==> src/rtl/de_ex_pipe_reg_pkg.sv <==
// Shared constants and types for the decode-to-execute pipeline register:
// controller codes, default widths, bubble values and the per-edge update action.
package de_ex_pipe_reg_pkg;

    localparam int XLEN_DEF  = 32;
    localparam int RIDX_DEF  = 5;
    localparam int CNT_W_DEF = 16;

    typedef enum logic [1:0] {
        ALU_OP_ADD    = 2'b00,
        ALU_OP_BRANCH = 2'b01,
        ALU_OP_RTYPE  = 2'b10,
        ALU_OP_ITYPE  = 2'b11
    } alu_op_e;

    typedef enum logic [1:0] {
        ALU_SRC2_RS2  = 2'b00,
        ALU_SRC2_IMM  = 2'b01,
        ALU_SRC2_PC4  = 2'b10,
        ALU_SRC2_ZERO = 2'b11
    } alu_src2_e;

    localparam logic [6:0] OPC_LOAD   = 7'b0000011;
    localparam logic [6:0] OPC_STORE  = 7'b0100011;
    localparam logic [6:0] OPC_BRANCH = 7'b1100011;
    localparam logic [6:0] OPC_OPIMM  = 7'b0010011;
    localparam logic [6:0] OPC_OP     = 7'b0110011;
    localparam logic [6:0] OPC_JAL    = 7'b1101111;

    typedef struct packed {
        logic [1:0] alu_op;
        logic [1:0] alu_src2;
        logic       brn_cond;
        logic       mem_we;
        logic       de_we;
        logic       mem_reg;
    } ctrl_t;

    localparam ctrl_t      CTRL_BUBBLE    = '0;
    localparam logic       VALID_BUBBLE   = 1'b0;
    localparam logic [2:0] FUNCT3_BUBBLE  = 3'b000;
    localparam logic       FUNCT7B5_BUBBLE = 1'b0;

    typedef enum logic [1:0] {
        UPD_CAPTURE,
        UPD_HOLD,
        UPD_LU_BUBBLE,
        UPD_FLUSH_BUBBLE
    } upd_e;

    // An invalid decode slot must never write state, so its enables are stripped.
    function automatic ctrl_t kill_enables(input ctrl_t c);
        ctrl_t r;
        r          = c;
        r.brn_cond = 1'b0;
        r.mem_we   = 1'b0;
        r.de_we    = 1'b0;
        r.mem_reg  = 1'b0;
        return r;
    endfunction

endpackage

==> src/rtl/de_ex_pipe_reg_hazard_detect_lu.sv <==
// Load-use hazard compare: a load in EX whose destination feeds either decode source.
module hazard_detect_lu
    import de_ex_pipe_reg_pkg::*;
#(
    parameter int RIDX = RIDX_DEF
) (
    input  logic            e_valid,
    input  logic            e_mem_reg,
    input  logic            e_de_we,
    input  logic [RIDX-1:0] e_rd,
    input  logic            d_valid,
    input  logic [RIDX-1:0] d_rs1,
    input  logic [RIDX-1:0] d_rs2,
    output logic            load_use
);

    logic loadInEx;
    logic srcMatch;

    // Both sources are compared even if unused; the occasional false stall is harmless.
    assign loadInEx = e_valid & e_mem_reg & e_de_we & (e_rd != '0);
    assign srcMatch = (e_rd == d_rs1) | (e_rd == d_rs2);
    assign load_use = loadInEx & d_valid & srcMatch;

endmodule

==> src/rtl/de_ex_pipe_reg.sv <==
// Decode-to-execute pipeline register with load-use bubble insertion, branch flush,
// downstream-stall hold and a saturating count of load-use bubbles.
module de_ex_pipe_reg
    import de_ex_pipe_reg_pkg::*;
#(
    parameter int XLEN  = XLEN_DEF,
    parameter int RIDX  = RIDX_DEF,
    parameter int CNT_W = CNT_W_DEF
) (
    input  logic             clk,
    input  logic             rst,
    input  logic             d_valid,
    input  logic [XLEN-1:0]  d_pc,
    input  logic [XLEN-1:0]  d_rs1_val,
    input  logic [XLEN-1:0]  d_rs2_val,
    input  logic [XLEN-1:0]  d_imm,
    input  logic [RIDX-1:0]  d_rs1,
    input  logic [RIDX-1:0]  d_rs2,
    input  logic [RIDX-1:0]  d_rd,
    input  logic [2:0]       d_funct3,
    input  logic             d_funct7b5,
    input  logic [1:0]       d_alu_op,
    input  logic [1:0]       d_alu_src2,
    input  logic             d_brn_cond,
    input  logic             d_mem_we,
    input  logic             d_de_we,
    input  logic             d_mem_reg,
    input  logic             flush,
    input  logic             ex_stall,
    output logic             e_valid,
    output logic [XLEN-1:0]  e_pc,
    output logic [XLEN-1:0]  e_rs1_val,
    output logic [XLEN-1:0]  e_rs2_val,
    output logic [XLEN-1:0]  e_imm,
    output logic [RIDX-1:0]  e_rs1,
    output logic [RIDX-1:0]  e_rs2,
    output logic [RIDX-1:0]  e_rd,
    output logic [2:0]       e_funct3,
    output logic             e_funct7b5,
    output logic [1:0]       e_alu_op,
    output logic [1:0]       e_alu_src2,
    output logic             e_brn_cond,
    output logic             e_mem_we,
    output logic             e_de_we,
    output logic             e_mem_reg,
    output logic             load_use_stall,
    output logic [CNT_W-1:0] bubble_count
);

    logic             valid_q,    valid_d;
    logic [XLEN-1:0]  pc_q,       pc_d;
    logic [XLEN-1:0]  rs1_val_q,  rs1_val_d;
    logic [XLEN-1:0]  rs2_val_q,  rs2_val_d;
    logic [XLEN-1:0]  imm_q,      imm_d;
    logic [RIDX-1:0]  rs1_q,      rs1_d;
    logic [RIDX-1:0]  rs2_q,      rs2_d;
    logic [RIDX-1:0]  rd_q,       rd_d;
    logic [2:0]       funct3_q,   funct3_d;
    logic             funct7b5_q, funct7b5_d;
    ctrl_t            ctrl_q,     ctrl_d;
    logic [CNT_W-1:0] count_q,    count_d;

    ctrl_t            dCtrl;
    logic             loadUse;
    upd_e             upd;

    assign dCtrl = '{alu_op:   d_alu_op,
                     alu_src2: d_alu_src2,
                     brn_cond: d_brn_cond,
                     mem_we:   d_mem_we,
                     de_we:    d_de_we,
                     mem_reg:  d_mem_reg};

    hazard_detect_lu #(
        .RIDX (RIDX)
    ) u_hazard (
        .e_valid   (valid_q),
        .e_mem_reg (ctrl_q.mem_reg),
        .e_de_we   (ctrl_q.de_we),
        .e_rd      (rd_q),
        .d_valid   (d_valid),
        .d_rs1     (d_rs1),
        .d_rs2     (d_rs2),
        .load_use  (loadUse)
    );

    // A flush or a downstream stall pre-empts the hazard, so decode is only frozen otherwise.
    assign load_use_stall = loadUse & ~flush & ~ex_stall;

    always_comb begin
        upd = UPD_CAPTURE;
        if (flush) begin
            upd = UPD_FLUSH_BUBBLE;
        end else if (ex_stall) begin
            upd = UPD_HOLD;
        end else if (loadUse) begin
            upd = UPD_LU_BUBBLE;
        end
    end

    always_comb begin
        valid_d    = valid_q;
        pc_d       = pc_q;
        rs1_val_d  = rs1_val_q;
        rs2_val_d  = rs2_val_q;
        imm_d      = imm_q;
        rs1_d      = rs1_q;
        rs2_d      = rs2_q;
        rd_d       = rd_q;
        funct3_d   = funct3_q;
        funct7b5_d = funct7b5_q;
        ctrl_d     = ctrl_q;
        count_d    = count_q;
        unique case (upd)
            UPD_CAPTURE: begin
                valid_d    = d_valid;
                pc_d       = d_pc;
                rs1_val_d  = d_rs1_val;
                rs2_val_d  = d_rs2_val;
                imm_d      = d_imm;
                rs1_d      = d_rs1;
                rs2_d      = d_rs2;
                rd_d       = d_rd;
                funct3_d   = d_funct3;
                funct7b5_d = d_funct7b5;
                ctrl_d     = d_valid ? dCtrl : kill_enables(dCtrl);
            end
            UPD_HOLD: begin
            end
            UPD_LU_BUBBLE, UPD_FLUSH_BUBBLE: begin
                valid_d    = VALID_BUBBLE;
                pc_d       = '0;
                rs1_val_d  = '0;
                rs2_val_d  = '0;
                imm_d      = '0;
                rs1_d      = '0;
                rs2_d      = '0;
                rd_d       = '0;
                funct3_d   = FUNCT3_BUBBLE;
                funct7b5_d = FUNCT7B5_BUBBLE;
                ctrl_d     = CTRL_BUBBLE;
                if (upd == UPD_LU_BUBBLE && count_q != '1) begin
                    count_d = count_q + CNT_W'(1);
                end
            end
            default: begin
            end
        endcase
    end

    always_ff @(posedge clk or posedge rst) begin
        if (rst) begin
            valid_q    <= VALID_BUBBLE;
            pc_q       <= '0;
            rs1_val_q  <= '0;
            rs2_val_q  <= '0;
            imm_q      <= '0;
            rs1_q      <= '0;
            rs2_q      <= '0;
            rd_q       <= '0;
            funct3_q   <= FUNCT3_BUBBLE;
            funct7b5_q <= FUNCT7B5_BUBBLE;
            ctrl_q     <= CTRL_BUBBLE;
            count_q    <= '0;
        end else begin
            valid_q    <= valid_d;
            pc_q       <= pc_d;
            rs1_val_q  <= rs1_val_d;
            rs2_val_q  <= rs2_val_d;
            imm_q      <= imm_d;
            rs1_q      <= rs1_d;
            rs2_q      <= rs2_d;
            rd_q       <= rd_d;
            funct3_q   <= funct3_d;
            funct7b5_q <= funct7b5_d;
            ctrl_q     <= ctrl_d;
            count_q    <= count_d;
        end
    end

    assign e_valid      = valid_q;
    assign e_pc         = pc_q;
    assign e_rs1_val    = rs1_val_q;
    assign e_rs2_val    = rs2_val_q;
    assign e_imm        = imm_q;
    assign e_rs1        = rs1_q;
    assign e_rs2        = rs2_q;
    assign e_rd         = rd_q;
    assign e_funct3     = funct3_q;
    assign e_funct7b5   = funct7b5_q;
    assign e_alu_op     = ctrl_q.alu_op;
    assign e_alu_src2   = ctrl_q.alu_src2;
    assign e_brn_cond   = ctrl_q.brn_cond;
    assign e_mem_we     = ctrl_q.mem_we;
    assign e_de_we      = ctrl_q.de_we;
    assign e_mem_reg    = ctrl_q.mem_reg;
    assign bubble_count = count_q;

endmodule

==> config.mk <==
export PLATFORM = ihp-sg13g2
export DESIGN_NAME = de_ex_pipe_reg
export DESIGN_NICKNAME = d
export VERILOG_FILES = /design/src/rtl/de_ex_pipe_reg_pkg.sv /design/src/rtl/de_ex_pipe_reg_hazard_detect_lu.sv /design/src/rtl/de_ex_pipe_reg.sv
export SDC_FILE = /design/constraint.sdc
export NUM_CORES = 1
export LEC_CHECK = 0
export BUFFER_PORTS_ARGS = -buffer_cell sg13g2_buf_4
export CAP_MARGIN = 10
export CORE_MARGIN = 25
export CORE_UTILIZATION = 51
export DETAILED_ROUTE_END_ITERATION = 8
export GPL_TIMING_DRIVEN = 0
export PLACE_DENSITY_LB_ADDON = 0.3
export SLEW_MARGIN = 20
export SYNTH_ARGS = -nofsm -noshare
export SYNTH_HDL_FRONTEND = slang
export SYNTH_SLANG_ARGS = --single-unit
export TNS_END_PERCENT = 1
==> constraint.sdc <==
create_clock -name clk -period 8.3 [get_ports clk]
set_input_delay 0.83 -clock clk [delete_from_list [all_inputs] [get_ports clk]]
set_output_delay 0.83 -clock clk [all_outputs]
set_load 0.005 [all_outputs]
# Yosys cells after proc, flatten, opt, wreduce, memory -nomap -nowiden
# Index checks and enable logic that the tools add are counted.
# W data, S select, Z words.
[totals]
out_inout_bits = 173
ff_bits = 172
[op_classes]
muxes = 15
bitwise_logic = 10
reduce_logical = 6
add_sub_neg = 1
eq_ne = 5
[ops]
columns = ["op", "n"]
rows = [
  ["$pmux W32 S2", 4],
  ["$pmux W5 S2", 3],
  ["$add A16 B1 Y16 const B", 1],
  ["$ne A16 B16 Y1 const B", 1],
  ["$pmux W8 S2", 1],
  ["$eq A5 B5 Y1", 2],
  ["$and A1 B1 Y1", 7],
  ["$mux W2", 3],
  ["$pmux W3 S2", 1],
  ["$reduce_bool A5 Y1", 1],
  ["$eq A2 B2 Y1 const B", 2],
  ["$mux W4", 1],
  ["$pmux W1 S2", 2],
  ["$logic_not A2 Y1", 1],
  ["$not A1 Y1", 2],
  ["$reduce_and A2 Y1", 1],
  ["$reduce_bool A2 Y1", 1],
  ["$reduce_or A2 Y1", 1],
  ["$logic_and A1 B1 Y1", 1],
  ["$or A1 B1 Y1", 1],
]

# Longest topological paths before layout
# Gate-level depths: netlist (run 1).
[depth]
word_depth = 11
ltp_mapped = 9
depth_no_buf = 5

# Cells and area by module
# A second synthesis (run 1) with hierarchy kept.
[hier_totals]
cells_unflattened = 598
hier_area_um2 = 12072.6
[modules_own_cells]
columns = ["module", "area_per_inst_um2", "cells_per_inst", "seq_area_each_um2", "n_inst"]
rows = [
  ["de_ex_pipe_reg", 11849.4, 580, 8426.1, 1],
  ["hazard_detect_lu", 223.2, 18, 0.0, 1],
]

# Worst setup path before layout (run 1)
# OpenSTA, ideal clock, no wires.
[synth_timing]
path_type = "in2out"
start = "in flush"
end = "out load_use_stall"
n_path_buf = 3
required_ns = 7.470
path_stages = 7
t_arrival_ns = 1.549
setup_slack_ns = 5.921
path_cell_list = "buf_4 nor2b_2 and4_1 nand2_2 nor2_2 buf_8 buf_4"
[synth_via]
elab_chain_cells = 3
[synth_lines]
columns = ["item", "line_no", "text"]
rows = [
  ["start: declaration", "de_ex_pipe_reg.sv:28", "input logic flush,"],
  ["$not A1 Y1", "de_ex_pipe_reg.sv:88", "assign load_use_stall = loadUse & ~flush & ~ex_stall;"],
  ["$and A1 B1 Y1 (2 in series)", "de_ex_pipe_reg.sv:88", ""],
  ["end: declaration", "de_ex_pipe_reg.sv:46", "output logic load_use_stall,"],
]
# No other way between the ends.

# Final worst setup path (run 1)
[layout_timing]
start = "in d_valid"
end = "out load_use_stall"
[layout_via]
elab_chain_cells = 4
[layout_lines]
columns = ["item", "line_no", "text"]
rows = [
  ["start: declaration", "de_ex_pipe_reg.sv:12", "input logic d_valid,"],
  ["$and A1 B1 Y1 (2 in series)", "de_ex_pipe_reg_hazard_detect_lu.sv:23", "assign load_use = loadInEx & d_valid & srcMatch;"],
  ["$and A1 B1 Y1 (2 in series)", "de_ex_pipe_reg.sv:88", ""],
]
# No other way between the ends.

==> results of run 1 <==
==> through the flow <==
step                      util (%)  hold slack (ns)  power, mW  setup slack [ns]  std cells
after detailed placement     72.85           0.2777      1.369             5.607       1215
after global routing         78.63           0.2973      2.267             5.539       1276
after CTS                    78.63           0.2861      2.214             5.606       1276
after floorplan                  -           0.2696      1.252             4.339        793
after global placement       70.42           0.2733      1.369             3.200       1124
final                        78.63           0.2845      2.211             5.590       1276
==> area by class of cell <==
cell class	count	area, sq um	area share (%)
sequential	172	8426	39.47
timing repair buffer	422	5465	25.60
multi-input combinational	546	5109	23.93
clock buffer	49	1504	7.046
buffer	68	740.3	3.468
clock inverter	12	65.32	0.3060
inverter	7	38.10	0.1785
==> Yosys cell counts (all sizes together), types with 2 or more instances <==
cell	n	area [sq um]
nor3	7	63.50
buf	68	740.3
xnor2	4	58.06
nand3b	95	1207
nand2b	2	18.14
nor2	7	54.43
nand2	213	1549
o21ai	156	1415
xor2	19	275.8
nand4	5	54.43
inv	7	38.10
nor4	10	130.6
nor2b	6	58.06
or2	2	18.14
dfrbpq	172	8426
a21oi	6	54.43
nand3	8	72.58
==> power breakdown <==
part | switching (mW) | internal [mW]
logic | 0.0763 | 0.102
registers | 0.0167 | 1.17
clock network | 0.273 | 0.576
total | 0.366 | 1.84
==> critical path: stages <==
cell and delay, ns:
buf_4 0.07, nor2b_2 0.17, and4_1 0.28, nand2_2 0.13, nor2_2 0.09, buf_8 0.11, buf_4 0.10, buf_4 0.09
==> logic make-up after synthesis <==
logic type	after synthesis	share of synthesized area (%)
flip-flops	172	58.87
AND/OR/NAND/NOR	358	22.80
AO/OA/AOI/OAI	164	10.43
XOR/XNOR	23	2.332
buffers and inverters	75	5.438
multiplexers	1	0.1268
==> metal layers <==
metal / wire, microns / GRT usage [%] / vias to the layer above
Metal3: 18720 / 18.04 / 243
Metal5: 3 / 0 / -
Metal2: 22980 / 30.93 / 3706
Metal4: 1695 / 0.3870 / 2
Metal1: - / - / 3782
==> path summary, 6_finish.rpt <==
path / from / to / slack [ns]
worst max-delay path: d_valid / load_use_stall / 5.59
worst max register to register: e_valid / e_imm[24] / 6.38
worst min-delay path: e_pc[28] / e_pc[28] / 0.28
min in group asynchronous: rst / e_rs1[4] / 0.94
max in group asynchronous: rst / e_pc[23] / 6.56
worst min register to register: e_pc[28] / e_pc[28] / 0.28
==> metrics, run 1 <==
share of layout cells above drive strength 1=31.74%; gr usage total=11.97%; via count=7,733; DRT antenna net count=0; cts repair resizes=0; Core Area=27,150 sq um; Hold WC Path Type=register to register; Post-Syn Nets=953; initial core utilization=52.72%; P_leak=569.7 nW; DP Wirelength=35,250 microns; Cell Area, Synth=14,310 sq um; setup repair after global routing missed its margin=false; CTS tree=built; Placer Congestion=0.6089; WP data arrival=1.88 ns; period utilization=32.66%; violated checks=fanout limit; depth of the most critical reg-to-reg path=10; router iterations before antenna repair=5; IO Port Bufs=331; fill cell count=1,066; total grt overflow=0; Clock Tree Root=buf_8; Tapcells=0; final WL=43,400 microns; CP startpoint kind=primary input; Finished Cell Area=21,350 sq um; Detailed Route Iter0 Violations=524; Worst slew margin=83.54%; vias per cell=6.060; final setup skew=0.006881 ns; Slew @ Worst Pin=0.4127 ns; worst hold stages=2; most common cell after layout, fill and taps aside=buf_4; proportion of synthesized chip area in sequential cells=58.87%; WP data required=7.47 ns; H-tree depth=5; cell count after synthesis=793; status=finished, violations left; diode count=0; placed cell areas=19,780 sq um; NumNets Final=1,426; pin count of the biggest net entering global routing=17; final setup fails=0; count of different cell masters after synthesis=31; Die Footprint=47,320 sq um; CTS sink count=172; FF+latch count, synth=172; Final Hold Fails=0; Die Height=217.5 microns; setup TNS=0 ns; Setup CP Type=primary input to primary output; Post-CTS Setup Bufs=0; drc violations=0; antenna violations before repair=0; Post-synth top flop=dfrbpq_1; commonest non-fill, non-tap cells in the layout=339 x buf_4, 212 x nand2_1, 172 x dfrbpq_1, 156 x o21ai_1, 139 x buf_1; VDD IR-drop max=1.159 mV; Syn Area/Cell=18.05 sq um; max cap viols=0; minimum clock period=2.710 ns; Area Overhead vs Synth=49.14%; P per Cell Area=103.6 nW/um^2; critical path peak fanout=8; DIE WIDTH=217.5 microns; Num CTS Buffers=49; # IOs=333; wire per inst=34.01 microns; # rows=43; CP Capture Type=primary output; fmax=368.9 MHz; Skew-Pair Late Insertion Delay=0.37 ns; Slew Limit Fails=0; Hold-fix buffers, CTS=0; Max Buffers Root-to-Sink=3; pins over their fanout limit=1; vias in the first global route=7,776; clk slew on worst S/H paths=0.03 ns; first-pass GRT wire length=63,220 microns; YS warnings=1
Note: power is estimated with default switching activity, not from simulation.
==> inputs of run 2 (changes only) <==
CORE_UTILIZATION = 50   (was 51)
clock period = 2.6 ns   (was 8.3 ns; I/O delays follow)
==> run 2 against run 1 <==
The run still ends with fanout limit unresolved. Power rose to 3.2 times the previous value. Via count down 1.7%. Flip-flop and latch count did not move. Setup slack worse by 4.9 ns. Worst hold slack got worse by 0.23 ns. Non-clock buffer count grew 3. Combinational power increased to 3.2 times the previous value. Sequential power rose to 3.2 times the previous value. Critical path depth stayed put. Clock skew fell by 0.0027 ns. Clock power grew to 3.2 times the previous value. Clock-buffer cell count did not move. Critical endpoint unchanged. Largest power group unchanged.
==> metrics, run 2 (synthesis results as in run 1) <==
status=finished, violations left; violated checks=fanout limit; routed length on Metal4=1420 microns (-16%); crit-path most repeated cell=buf_4; # rows=44 (+2.3%); Worst slew margin=83.11% (-0.43 points); share of layout cells above drive strength 1=31.74% (about the same); cts repair resizes=0 (unchanged); setup TNS=0 ns (unchanged); vias in the first global route=7,881 (+1.4%); Die Height=219.2 microns (+0.77%); vias per cell=5.945 (-1.9%); VDD IR-drop max=3.509 mV (+200%); wire per inst=33.61 microns (-1.2%); P per Cell Area=330.5 nW/um^2 (+220%); router iterations before antenna repair=5 (unchanged); Detailed Route Iter0 Violations=463 (-12%); DIE WIDTH=219.2 microns (+0.77%); via count=7,604 (-1.7%); commonest non-fill, non-tap cells in the layout=339 x buf_4, 212 x nand2_1, 172 x dfrbpq_1, 156 x o21ai_1, 142 x buf_1; Metal3 routed WL=19,560 microns (+4.5%); minimum clock period=1.957 ns; Final Hold Fails=0 (unchanged); Tapcells=0 (unchanged); Finished Cell Area=21,370 sq um (+0.11%); Final Non-Filler Cells=1,279 (+0.24%); final hold slack=0.05775 ns (-0.2268 ns); Max Buffers Root-to-Sink=3 (unchanged); Cells after DPL=1,218 (+0.25%); WP data arrival=1.70 ns (-0.18 ns); Num CTS Buffers=49 (unchanged); critical path's largest stage delay=0.24 ns (-0.04 ns); # IOs=333 (unchanged); Hold WC Path Type=primary input to register; fill cell count=1,158 (+8.6%); IO Port Bufs=331 (unchanged); max cap viols=0 (unchanged); pins over their fanout limit=1 (unchanged); slowest CP cell=and4_1; Core Area=28,020 sq um (+3.2%); fmax=511.0 MHz; DP Wirelength=34,820 microns (-1.2%); final setup skew=0.004153 ns (-0.002728 ns); Die Footprint=48,050 sq um (+1.5%); total grt overflow=0 (unchanged); Placer Congestion=0.6037 (-0.85%); Post-CTS Setup Bufs=0 (unchanged); diode count=0 (unchanged); final setup fails=0 (unchanged); gr usage total=11.71% (-0.26 points); CTS sink count=172 (unchanged); Slew @ Worst Pin=0.4234 ns (+0.01074 ns); drc violations=0 (unchanged); Clock Tree Root=buf_8; DRT antenna net count=0 (unchanged); final WL=42,990 microns (-0.95%); Hold-fix buffers, CTS=0 (unchanged); CP startpoint kind=register; H-tree depth=5 (unchanged); CP top delay family=simple AND/OR/NAND/NOR gates; placed cell areas=19,800 sq um (+0.12%); critical path peak fanout=8 (unchanged); NumNets Final=1,429 (+0.21%); antenna violations before repair=0 (unchanged); period utilization=75.27%; CTS tree=built; Routed Metal2 length=22,010 microns (-4.2%); critical-path cell list=and2_1 > and4_1 > nand2_2 > nor2_2 > buf_8 > buf_4 > buf_1 > buf_4; initial core utilization=51.08% (-1.6 points); Worst Path Buf+Inv=4 (unchanged); fin util=76.27% (-2.4 points); CP Capture Type=primary output; WP data required=2.34 ns (-5.13 ns); Slew Limit Fails=0 (unchanged); first-pass GRT wire length=62,450 microns (-1.2%); Area Overhead vs Synth=49.31%; Setup CP Type=register to primary output; Skew-Pair Late Insertion Delay=0.37 ns (about the same); setup repair after global routing missed its margin=false; clk slew on worst S/H paths=0.03 ns (about the same); pin count of the biggest net entering global routing=17 (unchanged); P_leak=620.8 nW (+9.0%); most common cell after layout, fill and taps aside=buf_4
run 2: cell count changes in the layout (fill, tap and decap cells not counted), sizes merged:
cell | before | now
buf | 539 | 542
run 2: final timing paths:
check	from	endpoint	slack, ns	cells past startpoint
max in group asynchronous	rst	e_imm[30]	1.59	6
min in group asynchronous	rst	e_imm[21]	0.46	4
max reg2reg	e_valid	e_rs1_val[4]	0.69	10
min	d_rs2_val[13]	e_rs2_val[13]	0.06	3
min reg2reg	e_pc[15]	e_pc[15]	0.28	2
max	e_valid	load_use_stall	0.64	8
run 2: layer usage:
metal	up-vias	share of wire [%]	track usage, %
Metal5	-	0	0
Metal4	0	3.3	0.3935
Metal3	190	45	18.74
Metal2	3622	51	28.83
Metal1	3792	-	-
run 2: power breakdown:
group          total (mW)  switching, mW  internal (mW)
clock network        2.72          0.880           1.84
registers            3.78         0.0532           3.72
logic               0.569          0.242          0.326
total                7.06           1.18           5.89
run 2: metrics by stage:
step                      power, mW  setup WS (ns)
after floorplan               3.977         0.6443
after global placement        4.343       -0.05127
after detailed placement      4.369         0.4574
after CTS                     7.076         0.6238
after global routing          7.240         0.5373
final                         7.063         0.6431
run 2: layout make-up:
type                       instances  area [sq um]  share of cell area, %
timing repair buffer             425          5487                  25.67
sequential                       172          8426                  39.43
multi-input combinational        546          5109                  23.91
buffer                            68         740.3                  3.464
inverter                           7         39.92                 0.1868
clock buffer                      49          1504                  7.038
clock inverter                    12         65.32                 0.3056
run 2: worst min-delay path, stage by stage:
cell and delay [ns]:
buf_4 0.06, nand2_1 0.03, o21ai_1 0.04
==> inputs of run 3 (changes only) <==
CORE_UTILIZATION = 45   (was 50)
clock period = 1.6 ns   (was 2.6 ns; I/O delays follow)
==> run 3 against run 2 <==
The flow still finishes with violations (fanout limit). Power rose by 67%. Die area rose by 8.5%. Worst hold slack got worse by 0.014 ns. Sequential share of layout area fell by 4.3 points. Core utilization rose by 1.5 points. Highest routed layer is now Metal5.
==> metrics, run 3 (synthesis results as in run 1) <==
status=finished, violations left; violated checks=fanout limit; vias per cell=6.067 (+2.0%); CTS tree=built; fill cell count=1,133 (-2.2%); CP Capture Type=primary output; pin count of the biggest net entering global routing=17 (unchanged); Seq pwr share=52.0% (-1.5 points); fmax=634.8 MHz; VDD IR-drop max=6.480 mV (+85%); P per Cell Area=492.2 nW/um^2 (+49%); CTS sink count=172 (unchanged); Setup CP Type=primary input to primary output; Core Area=30,880 sq um (+10%); multi-input combinational cell area=5151 sq um (+0.82%); period utilization=98.45%; NumNets Final=1,590 (+11%); Slew Limit Fails=0 (unchanged); Detailed Route Iter0 Violations=573 (+24%); diode count=0 (unchanged); setup repair after global routing missed its margin=true; CP startpoint kind=primary input; setup TNS=0 ns (unchanged); IO Port Bufs=331 (unchanged); power consumption=11.82 mW (+67%); Worst slew margin=88.33% (+5.2 points); Cells after DPL=1,218 (unchanged); clock network power share=37.8% (-0.7 points); initial core utilization=46.35% (-4.7 points); sw frac=17.28% (+0.65 points); Tapcells=0 (unchanged); first-pass GRT wire length=71,570 microns (+15%); Skew-Pair Late Insertion Delay=0.37 ns (about the same); minimum clock period=1.575 ns; Final Non-Filler Cells=1,440 (+13%); pins over their fanout limit=1 (unchanged); clk slew on worst S/H paths=0.03 ns (about the same); wire per inst=34.36 microns (+2.2%); Num CTS Buffers=49 (unchanged); DP Wirelength=34,670 microns (-0.43%); net switching power=2.042 mW (+74%); Max Buffers Root-to-Sink=3 (unchanged); Slew @ Worst Pin=0.2925 ns (-0.1309 ns); # IOs=333 (unchanged); max cap viols=0 (unchanged); gr usage total=12.42% (+0.71 points); Die Height=228.4 microns (+4.2%); vias in the first global route=8,865 (+12%); most common cell after layout, fill and taps aside=buf_4; critical path peak fanout=8 (unchanged); Hold WC Path Type=primary input to register; H-tree depth=5 (unchanged); WP data arrival=1.42 ns (-0.28 ns); DRT antenna net count=0 (unchanged); total grt overflow=0 (unchanged); Reg area=8439 sq um (+0.15%); Area Overhead vs Synth=67.71%; drc violations=0 (unchanged); router iterations before antenna repair=5 (unchanged); commonest non-fill, non-tap cells in the layout=341 x buf_4, 212 x nand2_1, 165 x dfrbpq_1, 156 x o21ai_1, 150 x dlygate4sd3_1; WP data required=1.44 ns (-0.90 ns); final setup fails=0 (unchanged); Clock Tree Root=buf_8; # rows=46 (+4.5%); DIE WIDTH=228.4 microns (+4.2%); via count=8,736 (+15%); Die Footprint=52,140 sq um (+8.5%); combinational share of power=10.2% (+2.1 points); final WL=49,470 microns (+15%); Final Hold Fails=0 (unchanged); final setup skew=0.006693 ns (+0.002539 ns); P_int=9.772 mW (+66%); Setup crit start=d_rs2[2]; P_leak=705.1 nW (+14%); HP Start=d_rs1[2]; antenna violations before repair=0 (unchanged); share of layout cells above drive strength 1=29.86% (-1.9 points); worst flop-to-flop path startpoint=e_rd[1]; Placer Congestion=0.5748 (-4.8%)
[run 3: layout make-up]
cell class / instances / share of cell area, %
sequential: 172 / 35.15
buffer: 68 / 3.084
multi-input combinational: 546 / 21.46
clock buffer: 49 / 6.266
inverter: 7 / 0.1814
timing repair buffer: 586 / 33.59
clock inverter: 12 / 0.2721
[run 3: per-layer routing]
layer   share of wire (%)  track usage [%]  wire (microns)
Metal5             0.0020                0               1
Metal4                6.0           0.9298            2976
Metal3                 41            17.70           20260
Metal2                 53            32.81           26230
[run 3: critical path, stage by stage]
cell	delay, ns
dlygate4sd3_1	0.39
buf_4	0.09
xor2_1	0.09
nor3_1	0.11
a22oi_1	0.11
nor2_2	0.10
buf_8	0.10
buf_4	0.10
buf_8	0.08
buf_4	0.09
[run 3: timing repair]
action | CTS | global route
pin swaps | 4 | 5
hold buffers | 150 | 0
setup buffers | 7 | 4
resized for setup | 10 | 18
endpoints found under the setup margin | 81 | 127
endpoints found under the hold margin | 150 | 0
[run 3: stage by stage]
step / cell area [sq um] / hold WS, ns / worst slack [ns] / util [%]
5_1_grt: 24010 / 0.02147 / -0.05735 / 77.74
2_1_floorplan: 14320 / 0.2651 / 0.4212 / -
6_report: 24010 / 0.04329 / 0.02475 / 77.74
3_3_place_gp: 19120 / 0.2729 / 0.05587 / 61.93
4_1_cts: 23900 / 0.02272 / 0.003270 / 77.40
3_5_place_dp: 19810 / 0.2779 / -0.4292 / 64.14
[run 3: power by group through the flow]
| stage | Combinational (mW) | Sequential, mW | Clock, mW |
|---|---|---|---|
| 3_3_place_gp | 0.859 | 6.18 | 0 |
| 3_5_place_dp | 0.925 | 6.18 | 0 |
| 6_report | 1.21 | 6.14 | 4.47 |
| 4_1_cts | 1.17 | 6.13 | 4.44 |
| 5_1_grt | 1.29 | 6.15 | 4.67 |
| 2_1_floorplan | 0.283 | 6.17 | 0 |
[run 3: final timing paths]
path	endpoint	slack, ns	cells after the start
setup / recovery	load_use_stall	0.02	10
hold / removal	e_rs1[2]	0.04	4
setup reg to reg	bubble_count[1]	0.07	11
hold reg to reg	e_pc[21]	0.28	2
max in group asynchronous	e_pc[20]	0.76	6
min in group asynchronous	e_de_we	0.29	4
